The PDK used here is ASAP7 with modified .lib files: the timing, capacitance and power values were changed, while the .lef, .gds and wire RC files are unchanged. All results below are for the modified .lib, and differ from what the original PDK gives.

`config.mk`:
```
export PLATFORM = asap7
export DESIGN_NAME = tanh_vector_sequencer
export DESIGN_NICKNAME = d
export VERILOG_FILES = /design/src/rtl/tanh_vector_sequencer.sv
export SDC_FILE = /design/constraint.sdc
export NUM_CORES = 1
export LEC_CHECK = 0
export BUFFER_PORTS_ARGS = -buffer_cell BUFx4_ASAP7_75t_R
export CORE_ASPECT_RATIO = 1.2
export CORE_MARGIN = 1
export CORE_UTILIZATION = 56
export CORNER = TC
export DETAILED_ROUTE_END_ITERATION = 8
export HOLD_SLACK_MARGIN = 6.0
export PLACE_DENSITY = 0.9
export SETUP_SLACK_MARGIN = 10.0
export SLEW_MARGIN = 20
export SYNTH_ARGS = -nofsm -noshare
export SYNTH_HDL_FRONTEND = slang
export SYNTH_SLANG_ARGS = --single-unit
export TC_NLDM_LIB_FILES = /design/modified/asap7sc7p5t_AO_RVT_TT_nldm_211120.lib /design/modified/asap7sc7p5t_INVBUF_RVT_TT_nldm_220122.lib /design/modified/asap7sc7p5t_OA_RVT_TT_nldm_211120.lib /design/modified/asap7sc7p5t_SIMPLE_RVT_TT_nldm_211120.lib /design/modified/asap7sc7p5t_SEQ_RVT_TT_nldm_220123.lib
```
`constraint.sdc`:
```
# times in ps, capacitances in fF
create_clock -name clk -period 654 [get_ports clk]
set_input_delay 98.1 -clock clk [delete_from_list [all_inputs] [get_ports clk]]
set_output_delay 98.1 -clock clk [all_outputs]
set_load 0.5 [all_outputs]
```
`src/rtl/tanh_vector_sequencer.sv`:
```
`default_nettype none
// +--------------------------------------------------------------------+
// | tanh_vector_sequencer: streams FP32 pairs through float_tanh_dual  |
// | and writes the paired results back in issue order. Rev 1.0         |
// +--------------------------------------------------------------------+
module tanh_vector_sequencer #(
  parameter  int VEC_LEN = 32,
  localparam int NPAIR   = VEC_LEN / 2,
  localparam int PW      = $clog2(NPAIR + 1)
) (
  input  logic          clk,
  input  logic          rst_n,
  input  logic          start,
  input  logic [PW-1:0] len_pairs,
  output logic          busy,
  output logic          done,
  output logic          err,
  output logic [PW-1:0] rd_addr,
  input  logic [31:0]   rd_data1,
  input  logic [31:0]   rd_data2,
  output logic [31:0]   tanh_din1,
  output logic [31:0]   tanh_din2,
  output logic          tanh_valid,
  input  logic          tanh_ready,
  input  logic          tanh_done,
  input  logic [31:0]   tanh_dout1,
  input  logic [31:0]   tanh_dout2,
  output logic          res_wr_en,
  output logic [PW-1:0] res_wr_addr,
  output logic [31:0]   res_wr_data1,
  output logic [31:0]   res_wr_data2
);

  localparam logic [PW-1:0] NPAIR_W = PW'(NPAIR);

  typedef enum logic [2:0] {
    S_IDLE   = 3'd0,
    S_FETCH  = 3'd1,
    S_ISSUE  = 3'd2,
    S_DRAIN  = 3'd3,
    S_FINISH = 3'd4
  } state_t;

  state_t        state_q, state_d;
  logic [PW-1:0] len_q, len_d;
  logic [PW-1:0] iss_idx_q, iss_idx_d;
  logic [PW-1:0] wr_idx_q, wr_idx_d;
  logic [PW-1:0] inflight_q, inflight_d;
  logic [31:0]   din1_q, din1_d;
  logic [31:0]   din2_q, din2_d;
  logic          err_q, err_d;
  logic          wr_en_q, wr_en_d;
  logic [PW-1:0] wr_addr_q, wr_addr_d;
  logic [31:0]   wr_data1_q, wr_data1_d;
  logic [31:0]   wr_data2_q, wr_data2_d;

  logic          issue_xfer;
  logic          collect;
  logic [PW-1:0] len_in;

  assign issue_xfer = (state_q == S_ISSUE) && tanh_ready;
  // A result is only legitimate when something is outstanding in the unit.
  assign collect    = tanh_done && (state_q != S_IDLE) && (inflight_q != '0);
  assign len_in     = (len_pairs > NPAIR_W) ? NPAIR_W : len_pairs;

  always_comb begin
    state_d    = state_q;
    len_d      = len_q;
    iss_idx_d  = iss_idx_q;
    wr_idx_d   = wr_idx_q;
    inflight_d = inflight_q;
    din1_d     = din1_q;
    din2_d     = din2_q;
    err_d      = err_q;
    wr_en_d    = 1'b0;
    wr_addr_d  = wr_addr_q;
    wr_data1_d = wr_data1_q;
    wr_data2_d = wr_data2_q;

    if (tanh_done) begin
      if (collect) begin
        wr_en_d    = 1'b1;
        wr_addr_d  = wr_idx_q;
        wr_data1_d = tanh_dout1;
        wr_data2_d = tanh_dout2;
        wr_idx_d   = wr_idx_q + 1'b1;
      end else begin
        err_d = 1'b1;
      end
    end

    if (issue_xfer && !collect) begin
      inflight_d = inflight_q + 1'b1;
    end else if (!issue_xfer && collect) begin
      inflight_d = inflight_q - 1'b1;
    end

    case (state_q)
      S_IDLE: begin
        if (start) begin
          len_d      = len_in;
          iss_idx_d  = '0;
          wr_idx_d   = '0;
          inflight_d = '0;
          state_d    = (len_in == '0) ? S_FINISH : S_FETCH;
        end
      end
      S_FETCH: begin
        din1_d  = rd_data1;
        din2_d  = rd_data2;
        state_d = S_ISSUE;
      end
      S_ISSUE: begin
        if (tanh_ready) begin
          iss_idx_d = iss_idx_q + 1'b1;
          state_d   = (iss_idx_d == len_q) ? S_DRAIN : S_FETCH;
        end
      end
      S_DRAIN: begin
        if (wr_idx_q == len_q) begin
          state_d = S_FINISH;
        end
      end
      S_FINISH: begin
        state_d = S_IDLE;
      end
      default: begin
        state_d = S_IDLE;
      end
    endcase
  end

  always_ff @(posedge clk or negedge rst_n) begin
    if (!rst_n) begin
      state_q    <= S_IDLE;
      len_q      <= '0;
      iss_idx_q  <= '0;
      wr_idx_q   <= '0;
      inflight_q <= '0;
      din1_q     <= '0;
      din2_q     <= '0;
      err_q      <= 1'b0;
      wr_en_q    <= 1'b0;
      wr_addr_q  <= '0;
      wr_data1_q <= '0;
      wr_data2_q <= '0;
    end else begin
      state_q    <= state_d;
      len_q      <= len_d;
      iss_idx_q  <= iss_idx_d;
      wr_idx_q   <= wr_idx_d;
      inflight_q <= inflight_d;
      din1_q     <= din1_d;
      din2_q     <= din2_d;
      err_q      <= err_d;
      wr_en_q    <= wr_en_d;
      wr_addr_q  <= wr_addr_d;
      wr_data1_q <= wr_data1_d;
      wr_data2_q <= wr_data2_d;
    end
  end

  assign busy         = (state_q != S_IDLE);
  assign done         = (state_q == S_FINISH);
  assign err          = err_q;
  assign rd_addr      = (state_q == S_FETCH) ? iss_idx_q : '0;
  assign tanh_valid   = (state_q == S_ISSUE);
  assign tanh_din1    = din1_q;
  assign tanh_din2    = din2_q;
  assign res_wr_en    = wr_en_q;
  assign res_wr_addr  = wr_addr_q;
  assign res_wr_data1 = wr_data1_q;
  assign res_wr_data2 = wr_data2_q;

endmodule
`default_nettype wire

```
`asap7_excerpts/config.mk`:
```
# From asap7/config.mk (excerpt)
# A value set with ?= is a default, which the design's own settings replace.
export DONT_USE_CELLS          = *x1p*_ASAP7* *xp*_ASAP7*
export DONT_USE_CELLS          += SDF* ICG*
export IO_PLACER_H             ?= M4
export IO_PLACER_V             ?= M5
export PLACE_DENSITY ?= 0.60
export MIN_ROUTING_LAYER       ?= M2
export MIN_CLK_ROUTING_LAYER   ?= M4
export MAX_ROUTING_LAYER       ?= M7
```
`asap7_excerpts/tech.lef`:
```
# From asap7/lef/asap7_tech_1x_201209.lef (excerpt)
LAYER M1
  TYPE ROUTING ;
  DIRECTION VERTICAL ;
  PITCH 0.036 ;
  WIDTH 0.018 ;
END M1
LAYER M2
  TYPE ROUTING ;
  DIRECTION HORIZONTAL ;
  WIDTH 0.018 ;
  PITCH 0.045 0.036 ;
END M2
LAYER M3
  TYPE ROUTING ;
  DIRECTION VERTICAL ;
  PITCH 0.036 ;
  WIDTH 0.018 ;
END M3
LAYER M4
  TYPE ROUTING ;
  DIRECTION HORIZONTAL ;
  PITCH 0.048 ;
  WIDTH 0.024 ;
END M4
LAYER M5
  TYPE ROUTING ;
  DIRECTION VERTICAL ;
  PITCH 0.048 ;
  WIDTH 0.024 ;
END M5
LAYER M6
  TYPE ROUTING ;
  DIRECTION HORIZONTAL ;
  PITCH 0.064 ;
  WIDTH 0.032 ;
END M6
LAYER M7
  TYPE ROUTING ;
  DIRECTION VERTICAL ;
  PITCH 0.064 ;
  WIDTH 0.032 ;
  TYPE ROUTING ;
  DIRECTION VERTICAL ;
END M7
# From asap7/lef/asap7sc7p5t_28_R_1x_220121a.lef (excerpt)
SITE asap7sc7p5t
  CLASS CORE ;
  SIZE 0.054 BY 0.270 ;
END asap7sc7p5t
```
`asap7_excerpts/setRC.tcl`:
```
# From asap7/setRC.tcl (excerpt)
# Resistance in kohm and capacitance in fF, per um of wire. Final timing uses extracted values instead.
set_layer_rc -layer M2 -resistance 4.62311E-02 -capacitance 1.84542E-01
set_layer_rc -layer M3 -resistance 3.63251E-02 -capacitance 1.53955E-01
set_layer_rc -layer M4 -resistance 2.03083E-02 -capacitance 1.89434E-01
set_layer_rc -layer M5 -resistance 1.93005E-02 -capacitance 1.71593E-01
set_layer_rc -layer M6 -resistance 1.18619E-02 -capacitance 1.76146E-01
set_layer_rc -layer M7 -resistance 1.25311E-02 -capacitance 1.47030E-01
set_wire_rc -signal -resistance 3.23151E-02 -capacitance 1.73323E-01
set_wire_rc -clock -resistance 5.13971E-02 -capacitance 1.44549E-01
```
`asap7_excerpts/modified/cells.lib`:
```
/* modified .lib: these are not the original PDK's values */
/* Excerpt of the modified library that the flow read. Cells: for some kinds of gate, the type with
   the most instances after synthesis (run 1). Some cells of the worst setup path after synthesis
   (run 1) are included. Delay tables are given for some arcs of that path, cut to the rows and
   columns near its slews and loads. Where several tables fit an arc's edges, the slowest sets its
   delay; tables that set no delay on this path are left out. The other tables are samples, cut to
   their first index points. All files have the units and conditions of the first. Everything else
   is left out. */
/* /design/modified/asap7sc7p5t_AO_RVT_TT_nldm_211120.lib (modified) */
library (asap7sc7p5t_AO_RVT_TT_nldm_211120) {
  delay_model : table_lookup;
  capacitive_load_unit (1,ff);
  leakage_power_unit : "1pW";
  time_unit : "1ps";
  voltage_unit : "1V";
  nom_voltage : 0.7;
  lu_table_template (delay_template_7x7_x1) {
    variable_1 : input_net_transition;
    variable_2 : total_output_net_capacitance;
  }
  power_lut_template (power_template_7x7_x1) {
    variable_1 : input_transition_time;
    variable_2 : total_output_net_capacitance;
  }
  cell (AO21x1_ASAP7_75t_R) {
    area : 0.08748;
    leakage_power () {
      value : 83.7198;
    }
    pin (Y) {
      direction : output;
      function : "(A1 * A2) + (B)";
      timing () {
        related_pin : "A1";
        timing_sense : positive_unate;
        timing_type : combinational;
        cell_rise (delay_template_7x7_x1) {
          index_1 ("5, 10");
          index_2 ("0.72, 1.44");
          values ( \
            "17.1651, 20.5341", \
            "18.3056, 21.6731" \
          );
        }
      }
      internal_power () {
        related_pin : "B";
        when : "(!A1 * !A2)";
        rise_power (power_template_7x7_x1) {
          index_1 ("5, 10");
          index_2 ("0.72, 1.44, 2.88");
          values ( \
            "0.145544, 0.151381, 0.156161", \
            "0.139553, 0.145061, 0.150016" \
          );
        }
      }
    }
    pin (A1) {
      direction : input;
      capacitance : 0.644989;
    }
    pin (A2) {
      direction : input;
      capacitance : 0.661223;
    }
    pin (B) {
      direction : input;
      capacitance : 0.662055;
    }
  }
}
/* /design/modified/asap7sc7p5t_INVBUF_RVT_TT_nldm_220122.lib (modified) */
library (asap7sc7p5t_INVBUF_RVT_TT_nldm_211120) {
  lu_table_template (delay_template_7x7_x1) {
    variable_1 : input_net_transition;
    variable_2 : total_output_net_capacitance;
  }
  cell (BUFx2_ASAP7_75t_R) {
    area : 0.0729;
    leakage_power () {
      value : 66.8487;
    }
    pin (Y) {
      direction : output;
      function : "A";
      timing () {
        related_pin : "A";
        timing_sense : positive_unate;
        timing_type : combinational;
        cell_fall (delay_template_7x7_x1) {
          index_1 ("10, 20");
          index_2 ("1.44, 2.88, 5.76");
          values ( \
            "14.5111, 16.7218, 20.5114", \
            "17.1607, 19.3098, 23.0512" \
          );
        }
      }
    }
    pin (A) {
      direction : input;
      capacitance : 0.496879;
    }
  }
  cell (INVx1_ASAP7_75t_R) {
    area : 0.04374;
    leakage_power () {
      value : 35.8112;
    }
    pin (Y) {
      direction : output;
      function : "!A";
      timing () {
        related_pin : "A";
        timing_sense : negative_unate;
        timing_type : combinational;
        cell_fall (delay_template_7x7_x1) {
          index_1 ("5, 10, 20");
          index_2 ("1.44, 2.88");
          values ( \
            "5.87735, 9.15467", \
            "7.11172, 10.3858", \
            "9.36201, 12.8812" \
          );
        }
      }
    }
    pin (A) {
      direction : input;
      capacitance : 0.638526;
    }
  }
}
/* /design/modified/asap7sc7p5t_OA_RVT_TT_nldm_211120.lib (modified) */
library (asap7sc7p5t_OA_RVT_TT_nldm_211120) {
  lu_table_template (delay_template_7x7_x1) {
    variable_1 : input_net_transition;
    variable_2 : total_output_net_capacitance;
  }
  cell (OA211x2_ASAP7_75t_R) {
    area : 0.11664;
    pin (Y) {
      direction : output;
      function : "(A1 * B * C) + (A2 * B * C)";
      timing () {
        related_pin : "B";
        timing_sense : positive_unate;
        timing_type : combinational;
        when : "(A1 * !A2 * C)";
        cell_rise (delay_template_7x7_x1) {
          index_1 ("5, 10");
          index_2 ("1.44, 2.88");
          values ( \
            "23.9248, 27.615", \
            "25.062, 28.7484" \
          );
        }
      }
    }
    pin (A1) {
      direction : input;
      capacitance : 0.488092;
    }
    pin (A2) {
      direction : input;
      capacitance : 0.516908;
    }
    pin (B) {
      direction : input;
      capacitance : 0.393812;
    }
    pin (C) {
      direction : input;
      capacitance : 0.404454;
    }
  }
  cell (OA21x2_ASAP7_75t_R) {
    area : 0.10206;
    leakage_power () {
      value : 78.2417;
    }
    pin (Y) {
      direction : output;
      function : "(A1 * B) + (A2 * B)";
    }
    pin (A1) {
      direction : input;
      capacitance : 0.554684;
    }
    pin (A2) {
      direction : input;
      capacitance : 0.584891;
    }
    pin (B) {
      direction : input;
      capacitance : 0.572654;
    }
  }
}
/* /design/modified/asap7sc7p5t_SIMPLE_RVT_TT_nldm_211120.lib (modified) */
library (asap7sc7p5t_SIMPLE_RVT_TT_nldm_211120) {
  lu_table_template (delay_template_7x7_x1) {
    variable_1 : input_net_transition;
    variable_2 : total_output_net_capacitance;
  }
  power_lut_template (power_template_7x7_x1) {
    variable_1 : input_transition_time;
    variable_2 : total_output_net_capacitance;
  }
  cell (AND2x2_ASAP7_75t_R) {
    area : 0.08748;
    leakage_power () {
      value : 98.8588;
    }
    pin (Y) {
      direction : output;
      function : "(A * B)";
      timing () {
        related_pin : "A";
        timing_sense : positive_unate;
        timing_type : combinational;
        cell_rise (delay_template_7x7_x1) {
          index_1 ("5, 10, 20");
          index_2 ("1.44, 2.88, 5.76");
          values ( \
            "17.4632, 20.6834, 26.2782", \
            "18.5518, 21.7623, 27.3786", \
            "20.6265, 23.8314, 29.4335" \
          );
        }
      }
      internal_power () {
        related_pin : "B";
        rise_power (power_template_7x7_x1) {
          index_1 ("5, 10, 20");
          index_2 ("1.44, 2.88, 5.76");
          values ( \
            "0.294163, 0.30748, 0.321117", \
            "0.288481, 0.301652, 0.315601", \
            "0.278247, 0.285891, 0.298056" \
          );
        }
      }
    }
    pin (A) {
      direction : input;
      capacitance : 0.575158;
    }
    pin (B) {
      direction : input;
      capacitance : 0.626323;
    }
  }
  cell (NAND2x1_ASAP7_75t_R) {
    area : 0.08748;
    leakage_power () {
      value : 31.0201;
    }
    pin (Y) {
      direction : output;
      function : "(!A) + (!B)";
      timing () {
        related_pin : "A";
        timing_sense : negative_unate;
        timing_type : combinational;
        cell_rise (delay_template_7x7_x1) {
          index_1 ("5, 10, 20");
          index_2 ("0.72, 1.44");
          values ( \
            "11.6224, 14.9423", \
            "13.5436, 16.9725", \
            "17.6408, 21.005" \
          );
        }
      }
    }
    pin (A) {
      direction : input;
      capacitance : 0.901067;
    }
    pin (B) {
      direction : input;
      capacitance : 0.901201;
    }
  }
  cell (NOR2x1_ASAP7_75t_R) {
    area : 0.08748;
    leakage_power () {
      value : 30.3632;
    }
    pin (Y) {
      direction : output;
      function : "(!A * !B)";
      timing () {
        related_pin : "A";
        timing_sense : negative_unate;
        timing_type : combinational;
        cell_rise (delay_template_7x7_x1) {
          index_1 ("5, 10, 20");
          index_2 ("0.72, 1.44, 2.88");
          values ( \
            "9.4011, 12.243, 17.8417", \
            "10.9242, 13.7885, 19.4163", \
            "13.3423, 16.5296, 22.1876" \
          );
        }
      }
    }
    pin (A) {
      direction : input;
      capacitance : 1.17159;
    }
    pin (B) {
      direction : input;
      capacitance : 1.1901;
    }
  }
  cell (OR4x1_ASAP7_75t_R) {
    area : 0.10206;
    leakage_power () {
      value : 38.1956;
    }
    pin (Y) {
      direction : output;
      function : "(A) + (B) + (C) + (D)";
      timing () {
        related_pin : "C";
        timing_sense : positive_unate;
        timing_type : combinational;
        cell_fall (delay_template_7x7_x1) {
          index_1 ("10, 20");
          index_2 ("0.72, 1.44");
          values ( \
            "34.8008, 38.6272", \
            "36.7011, 40.5418" \
          );
        }
      }
    }
    pin (A) {
      direction : input;
      capacitance : 0.548481;
    }
    pin (B) {
      direction : input;
      capacitance : 0.507707;
    }
    pin (C) {
      direction : input;
      capacitance : 0.503955;
    }
    pin (D) {
      direction : input;
      capacitance : 0.521853;
    }
  }
  cell (TIEHIx1_ASAP7_75t_R) {
    area : 0.04374;
    leakage_power () {
      value : 0.499795;
    }
    pin (H) {
      direction : output;
      function : "1";
    }
  }
  cell (XNOR2x2_ASAP7_75t_R) {
    area : 0.16038;
    leakage_power () {
      value : 111.172;
    }
    pin (Y) {
      direction : output;
      function : "(A * B) + (!A * !B)";
    }
    pin (A) {
      direction : input;
      capacitance : 1.05047;
    }
    pin (B) {
      direction : input;
      capacitance : 1.01558;
    }
  }
  cell (XOR2x2_ASAP7_75t_R) {
    area : 0.16038;
    pin (Y) {
      direction : output;
      function : "(A * !B) + (!A * B)";
      timing () {
        related_pin : "B";
        timing_sense : negative_unate;
        timing_type : combinational;
        when : "A";
        cell_rise (delay_template_7x7_x1) {
          index_1 ("10, 20");
          index_2 ("1.44, 2.88");
          values ( \
            "30.8474, 34.2589", \
            "33.9655, 37.3766" \
          );
        }
      }
    }
    pin (A) {
      direction : input;
      capacitance : 0.994504;
    }
    pin (B) {
      direction : input;
      capacitance : 1.04979;
    }
  }
}
/* /design/modified/asap7sc7p5t_SEQ_RVT_TT_nldm_220123.lib (modified) */
library (asap7sc7p5t_SEQ_RVT_TT_nldm_220123) {
  lu_table_template (delay_template_7x7) {
    variable_1 : input_net_transition;
    variable_2 : total_output_net_capacitance;
  }
  power_lut_template (passive_power_template_7x1) {
    variable_1 : input_transition_time;
  }
  cell (DFFASRHQNx1_ASAP7_75t_R) {
    area : 0.37908;
    leakage_power () {
      value : 129.85;
    }
    pin (QN) {
      direction : output;
      function : "IQN";
      timing () {
        related_pin : "CLK";
        timing_sense : non_unate;
        timing_type : rising_edge;
        cell_rise (delay_template_7x7) {
          index_1 ("5, 10");
          index_2 ("0.72, 1.44, 2.88");
          values ( \
            "34.3616, 37.8366, 43.5511", \
            "35.5172, 38.9911, 44.7094" \
          );
        }
      }
    }
    pin (CLK) {
      direction : input;
      capacitance : 0.398093;
      internal_power () {
        when : "(!D * !RESETN * !SETN * !QN)";
        rise_power (passive_power_template_7x1) {
          index_1 ("5, 10");
          values ( \
            "0.320417, 0.31693" \
          );
        }
      }
    }
    pin (D) {
      direction : input;
      capacitance : 0.483044;
    }
    pin (RESETN) {
      direction : input;
      capacitance : 0.636219;
    }
    pin (SETN) {
      direction : input;
      capacitance : 0.928327;
    }
    ff (IQN,IQNN) {
      clear : "!SETN";
      clocked_on : "CLK";
      next_state : "!D";
      preset : "!RESETN";
    }
  }
}
```
The following results are with the modified .lib, not the original.
Cells and area after synthesis (run 1), for the excerpt's cell types
Cells by type: DFFASRHQNx1 (number 158, area 59.895 sq um); INVx1 (number 156, area 6.823 sq um); AO21x1 (number 139, area 12.160 sq um); AND2x2 (number 134, area 11.722 sq um); BUFx2 (number 33, area 2.406 sq um); NAND2x1 (number 15, area 1.312 sq um); XNOR2x2 (number 13, area 2.085 sq um); OA21x2 (number 11, area 1.123 sq um); OR4x1 (number 9, area 0.919 sq um); XOR2x2 (number 3, area 0.481 sq um); NOR2x1 (number 3, area 0.262 sq um); OA211x2 (number 2, area 0.233 sq um); TIEHIx1 (number 1, area 0.044 sq um); other types (17) (number 57, area 5.672 sq um); total (number 734, area 105.136 sq um).

Cell delays on the worst setup path before layout (run 1)
OpenSTA, ideal clock, no wires.

Path type: input to register. Arrival at the input port: 98.1 ps.

Arcs: INVx1 (arc A to Y, transitions rise to fall, slew at the input 0.0 ps, fanout 3, output load 2.02 fF, cell delay 6.0 ps, arrival at the output 104.1 ps); OR4x1 (arc C to Y, transitions fall to fall, slew at the input 10.3 ps, fanout 1, output load 0.50 fF, cell delay 33.7 ps, arrival at the output 137.7 ps); BUFx2 (arc A to Y, transitions fall to fall, slew at the input 11.7 ps, fanout 7, output load 5.07 fF, cell delay 20.0 ps, arrival at the output 157.8 ps); OR4x1 (arc C to Y, transitions fall to fall, slew at the input 15.4 ps, fanout 1, output load 1.04 fF, cell delay 37.5 ps, arrival at the output 195.3 ps); XOR2x2 (arc B to Y, transitions fall to rise, slew at the input 15.5 ps, fanout 1, output load 0.39 fF, cell delay 30.1 ps, arrival at the output 225.4 ps); OA211x2 (arc B to Y, transitions rise to rise, slew at the input 7.5 ps, fanout 1, output load 0.48 fF, cell delay 22.0 ps, arrival at the output 247.4 ps).

Data arrival time: 247.4 ps. Data required time: 641.3 ps. Setup slack: 393.9 ps.

The following results are with the modified .lib, not the original.
==> metrics.csv, run 1 <==
stage;metric;value;unit
cts;cts_tree;done;
place;dpl.hpwl;1730;µm
die;start_util;56.8;%
die;fp.dieW;14.5;µm
routing;viasPerCell;6.16;
place;place_ws;320;ps
worst_setup_path;critPathCaptureType;output pin;
worst_setup_path;cp_max_fo;29;
run;cap_violations;0;
final_layout;ff_latch_area;59.9;µm²
die;core_area;185;µm²
timing;fin_skew;4.97;ps
timing;hold_ws;39.6;ps
routing;wirelength_m2;726;µm
routing;antenna_left;0;
cts;htreeDepth;4;
yosys;ys_seq_area_share;57.0;%
cts;cts_buffer_depth;2;
hold_path;hold_class;flip-flop to flip-flop;
global_routing;grt_start_max_net_pins;81;
yosys;postSynthAreaPerCell;0.143;µm²
cts;cts_buffers;17;
final_layout;fin_nets;1293;
global_routing;grt_pass1_wl;3620;µm
timing;fmax;2520;MHz
worst_setup_path;crit_type;flip-flop to output pin;
cts;clk_latency;57;ps
cts;cts.sinks;158;
routing;first_pass_iters;5;
pwr;power_leakage;57.8;nW
cts;postCtsSetupRepairBufs;0;
timing;fin_crit_sh;60.6;%
die;rows;55;
yosys;syn_inst;734;
yosys;yosysWarnings;1;
timing;slew_viol_final;0;
final_layout;final_cell_mix;BUFx4 (281), DFFASRHQNx1 (158), TIEHIx1 (158);
global_routing;grt_use_total;11.4;%
routing;vias;7875;
cts;cts_hold_buf;0;
cts;root_buffer;BUFx4;
timing;relSlewSlack;34.1;%
global_routing;grt_overflow;0;
pwr;total_power;1.75;mW
yosys;synth_area;105;µm²
worst_setup_path;required;556;ps
yosys;synth-seq-cells;158;
routing;wl_m4;374;µm
place;portBuffers;280;
cts;cts_repair_resize_count;0;
final_layout;final_common_cell;BUFx4;
timing;finalSetupTns;0;ps
routing;drtIter0Drc;243;
worst_setup_path;critPathLaunchType;flip-flop;
routing;drc;0;
run_status;status;finished, final reports clean;
yosys;synth.distinct_cells;30;
routing;wl;2310;µm
final_layout;final.fill_count;856;
final_layout;antenna_cells;0;
final_layout;drive_above_1_share;41.8;%
place;gp_congestion;0.565;
pwr;power.density;12000;mW/mm²
die;io-pin-count;281;
timing;min_period;396;ps
worst_setup_path;cp.arrival;298;ps
final_layout;multi_input_area;35.3;µm²
final_layout;synthToLayoutAreaGrowth;38.5;%
timing;rsz0062_at_grt;false;
global_routing;grt_pass1_vias;7257;
pwr;ir_drop;0.00362;V
routing;wl_m3;1050;µm
timing;finalWorstSetupSlack;258;ps
die;die_area;247;µm²
cts;clk_pin_slew;12;ps
routing;wire_per_inst;1.80;µm
timing;finalHoldViolCount;0;
die;die_h;17.0;µm
timing;setup_violations;0;
timing;worst-slew-pin-transition;211;ps
==> power by group <==
part           switching, mW  internal (mW)  leakage, nW
sequential            0.0658          0.573         12.1
clock                  0.103          0.131         3.32
combinational          0.309          0.573         42.4
total                  0.477           1.28         57.8
==> through the flow <==
step	std cells	utilization [%]	area (µm²)
global placement	1246	76.2	141
detailed placement	1246	76.2	141
CTS	1278	78.6	146
floorplan	891	-	112
global route	1278	78.6	146
finish	1278	78.6	146
==> path summary, 6_finish.rpt <==
| check | start | to | slack [ps] | depth (start not counted) |
|---|---|---|---|---|
| worst min-delay path | res_wr_addr[0] | res_wr_addr[0] | 40 | 1 |
| worst max-delay path | state_q[0] | rd_addr[0] | 258 | 4 |
| worst max register to register | state_q[0] | tanh_din1[18] | 341 | 5 |
| max in group asynchronous | rst_n | tanh_din1[28] | 430 | 2 |
| min in group asynchronous | rst_n | tanh_din1[16] | 53 | 1 |
| worst min register to register | res_wr_addr[0] | res_wr_addr[0] | 40 | 1 |
==> cell families after synthesis <==
family | after synthesis | share of synthesized area (%)
flops | 158 | 57.0
compound gates | 162 | 14.0
other cells | 1 | 0.0416
simple gates | 200 | 16.9
xor+xnor | 17 | 2.61
buf+inv | 196 | 9.43
==> synth_stat cells <==
| master | count | share of area (%) |
|---|---|---|
| NOR2x1 | 3 | 0.25 |
| INVx3 | 1 | 0.069 |
| OR5x1 | 1 | 0.11 |
| XNOR2x2 | 13 | 2.0 |
| OR2x2 | 5 | 0.42 |
| AND3x1 | 18 | 1.5 |
| AO32x1 | 1 | 0.11 |
| AND5x1 | 2 | 0.22 |
| XNOR2x1 | 1 | 0.17 |
| AO21x1 | 139 | 12 |
| OAI21x1 | 6 | 0.67 |
| OA211x2 | 2 | 0.22 |
| BUFx2 | 33 | 2.3 |
| NAND2x1 | 15 | 1.2 |
| AND3x2 | 2 | 0.19 |
| BUFx4f | 1 | 0.11 |
| AND2x2 | 134 | 11 |
| AND4x1 | 3 | 0.29 |
| AO22x1 | 1 | 0.12 |
| BUFx6f | 1 | 0.14 |
| OR3x1 | 8 | 0.67 |
| TIEHIx1 | 1 | 0.042 |
| INVx1 | 156 | 6.5 |
| OA33x2 | 1 | 0.14 |
| OR4x1 | 9 | 0.87 |
| AO221x1 | 1 | 0.14 |
| OA21x2 | 11 | 1.1 |
| XOR2x2 | 3 | 0.46 |
| DFFASRHQNx1 | 158 | 57 |
| BUFx3 | 4 | 0.33 |
==> per-layer routing <==
layer,up-vias,GRT usage [%],part of all wire [%]
M5,0,4.32,6.7
M2,4083,25.2,31
M7,-,0,0
M6,0,0,0
M4,160,5.60,16
M1,2932,-,-
M3,700,21.7,46
==> worst max-delay path: stages (launching register included) <==
cell and delay (ps):
DFFASRHQNx1 60, INVx1 18, AND3x1 100, AND2x2 40, BUFx4 17
==> area by class of cell <==
| type | count | share of cell area [%] |
|---|---|---|
| tie cells | 158 | 4.74 |
| flip-flops and latches | 158 | 41.1 |
| well taps | 110 | 2.20 |
| inverters | 157 | 4.73 |
| clock inverters | 13 | 0.701 |
| repair buffers | 284 | 19.9 |
| multi-input cells | 379 | 24.2 |
| clock buffers | 19 | 2.41 |
==> registers in the layout (all words and copies together), names as in the netlist <==
register,cells
len_q,5
res_wr_data2,32
err,1
inflight_q,5
tanh_din1,32
wr_idx_q,5
iss_idx_q,5
state_q,3
res_wr_en,1
res_wr_addr,5
tanh_din2,32
res_wr_data1,32
No activity file was read; power rests on OpenSTA's default activity.
==> run 2: changes to the inputs <==
Settings changed: CORE_UTILIZATION 56 to 47, PLACE_DENSITY 0.9 to 0.81.
Clock period 654 ps to 335 ps, I/O delays scaled along.
The following results are with the modified .lib, not the original.
==> metrics.csv, run 2 (same netlist as run 1, synthesis figures left out) <==
stage;metric;value;unit
worst_setup_path;crit_type;flip-flop to flip-flop;
pwr;comb_power_share;50.0;%
pwr;internal-power;2.51;mW
final_layout;final_area;147;µm²
routing;drtIter0Drc;227;
worst_setup_path;critPathCaptureType;flip-flop;
timing;fin_crit_sh;93.5;%
worst_setup_path;required;377;ps
pwr;ir_drop;0.0109;V
worst_setup_path;cpPeakStageDelay;60;ps
timing;slew_viol_final;0;
cts;cts.sinks;158;
timing;relSlewSlack;39.2;%
die;die_h;18.4;µm
place;portBuffers;280;
global_routing;use_m3;17.6;%
timing;finalSetupTns;0;ps
timing;min_period;313;ps
cts;clk_latency;57;ps
final_layout;fin_nets;1297;
worst_setup_path;cp.arrival;355;ps
routing;antenna_left;0;
die;start_util;47.7;%
worst_setup_path;cpMaxStageDelayCell;DFFASRHQNx1;
cts;root_buffer;BUFx4;
timing;rsz0062_at_grt;false;
global_routing;grt_use_m4;5.79;%
timing;fmax;3190;MHz
global_routing;grt_overflow;0;
routing;vias;7773;
worst_setup_path;cp_max_fo;70;
cts;cts_tree;done;
pwr;p_sw;0.944;mW
routing;wl;2350;µm
routing;drc;0;
place;place_area;142;µm²
pwr;power_leakage;58.5;nW
pwr;pwr-share-clk;13.9;%
die;fp.dieW;15.7;µm
place;dpl.hpwl;1780;µm
run_status;status;finished, final reports clean;
global_routing;grt_start_max_net_pins;73;
cts;clk_pin_slew;12;ps
timing;finalHoldViolCount;0;
routing;viasPerCell;6.02;
global_routing;grt_pass1_wl;3700;µm
routing;first_pass_iters;4;
final_layout;final_cell_mix;BUFx4 (281), DFFASRHQNx1 (158), TIEHIx1 (158);
cts;cts_buffer_depth;2;
global_routing;use_m2;22.2;%
timing;fin_skew;4.32;ps
global_routing;gr-max-usage-layer;M2;
worst_setup_path;critPathLaunchType;flip-flop;
pwr;total_power;3.45;mW
global_routing;grt_use_total;9.91;%
pwr;p_seq_share;36.1;%
timing;setup_violations;0;
pwr;power_switching_share;27.4;%
worst_setup_path;path_cells;AND3x2 > OR3x1 > BUFx6f > AND3x1 > OR4x1 > NAND2x1;
cts;cts_repair_resize_count;0;
cts;cts_hold_buf;0;
final_layout;antenna_cells;0;
global_routing;grt_pass1_vias;7381;
timing;worst-slew-pin-transition;195;ps
final_layout;final_util;66.6;%
run;cap_violations;0;
die;rows;60;
pwr;power.density;23500;mW/mm²
worst_setup_path;ff2ff_setup_slack;22;ps
final_layout;final_common_cell;BUFx4;
routing;wire_per_inst;1.82;µm
die;core_area;220;µm²
cts;cts_buffers;17;
die;die_area;288;µm²
cts;htreeDepth;4;
place;gp_congestion;0.570;
cts;postCtsSetupRepairBufs;0;
final_layout;drive_above_1_share;42.0;%
hold_path;hold_class;input pin to asynchronous set/reset pin;
final_layout;synthToLayoutAreaGrowth;39.6;%
die;io-pin-count;281;
==> run 2: cell count changes in the layout (fill, tap and decap cells not counted), sizes merged <==
cell	previous run	this run
INV	170	171
BUF	303	306
==> run 2: through the flow <==
| stage | setup slack [ps] | cells | hold WS (ps) |
|---|---|---|---|
| after floorplan | 111 | 891 | 36.1 |
| final | 21.9 | 1292 | 8.21 |
| after detailed placement | 65.5 | 1260 | 39.7 |
| after global routing | 35.1 | 1292 | 7.25 |
| after global placement | 68.8 | 1260 | 39.0 |
| after CTS | 64.8 | 1292 | 15.1 |
==> run 2: routing by layer <==
layer | wire (µm) | share of wire (%)
M3 | 1020 | 43
M5 | 133 | 5.7
M7 | 0 | 0
M6 | 0 | 0
M4 | 380 | 16
M2 | 815 | 35
==> run 2: power groups by stage <==
stage	clock network, mW	registers [mW]	logic [mW]
after global placement	0	1.25	1.71
after floorplan	0	1.22	1.20
after global routing	0.500	1.26	1.80
final	0.478	1.25	1.73
after detailed placement	0	1.26	1.73
after CTS	0.482	1.25	1.73
==> run 2: layout make-up <==
type                       count  area [µm²]
fill                        1153        73.7
clock buffer                  18        3.54
clock inverter                14        1.20
timing repair buffer         288        29.5
sequential                   158        59.9
multi-input combinational    379        35.3
tie                          158        6.91
inverter                     157        6.90
tap                          120        3.50
==> run 2: critical path: cells and delay by family (launching register included) <==
family                 cells  cell delay [ps]
buffers and inverters      1               23
DFF                        1               60
and+or+nand+nor            5              165
==> run 2: path summary, 6_finish.rpt <==
kind                                     start              to  cells past startpoint
min in group clk                     tanh_done             err                      2
worst min-delay path                     rst_n   tanh_din2[23]                      1
worst min register to register  res_wr_addr[0]  res_wr_addr[0]                      1
worst max-delay path                state_q[0]   inflight_q[1]                      6
worst max register to register      state_q[0]   inflight_q[1]                      6
max in group asynchronous                rst_n   tanh_din1[21]                      2
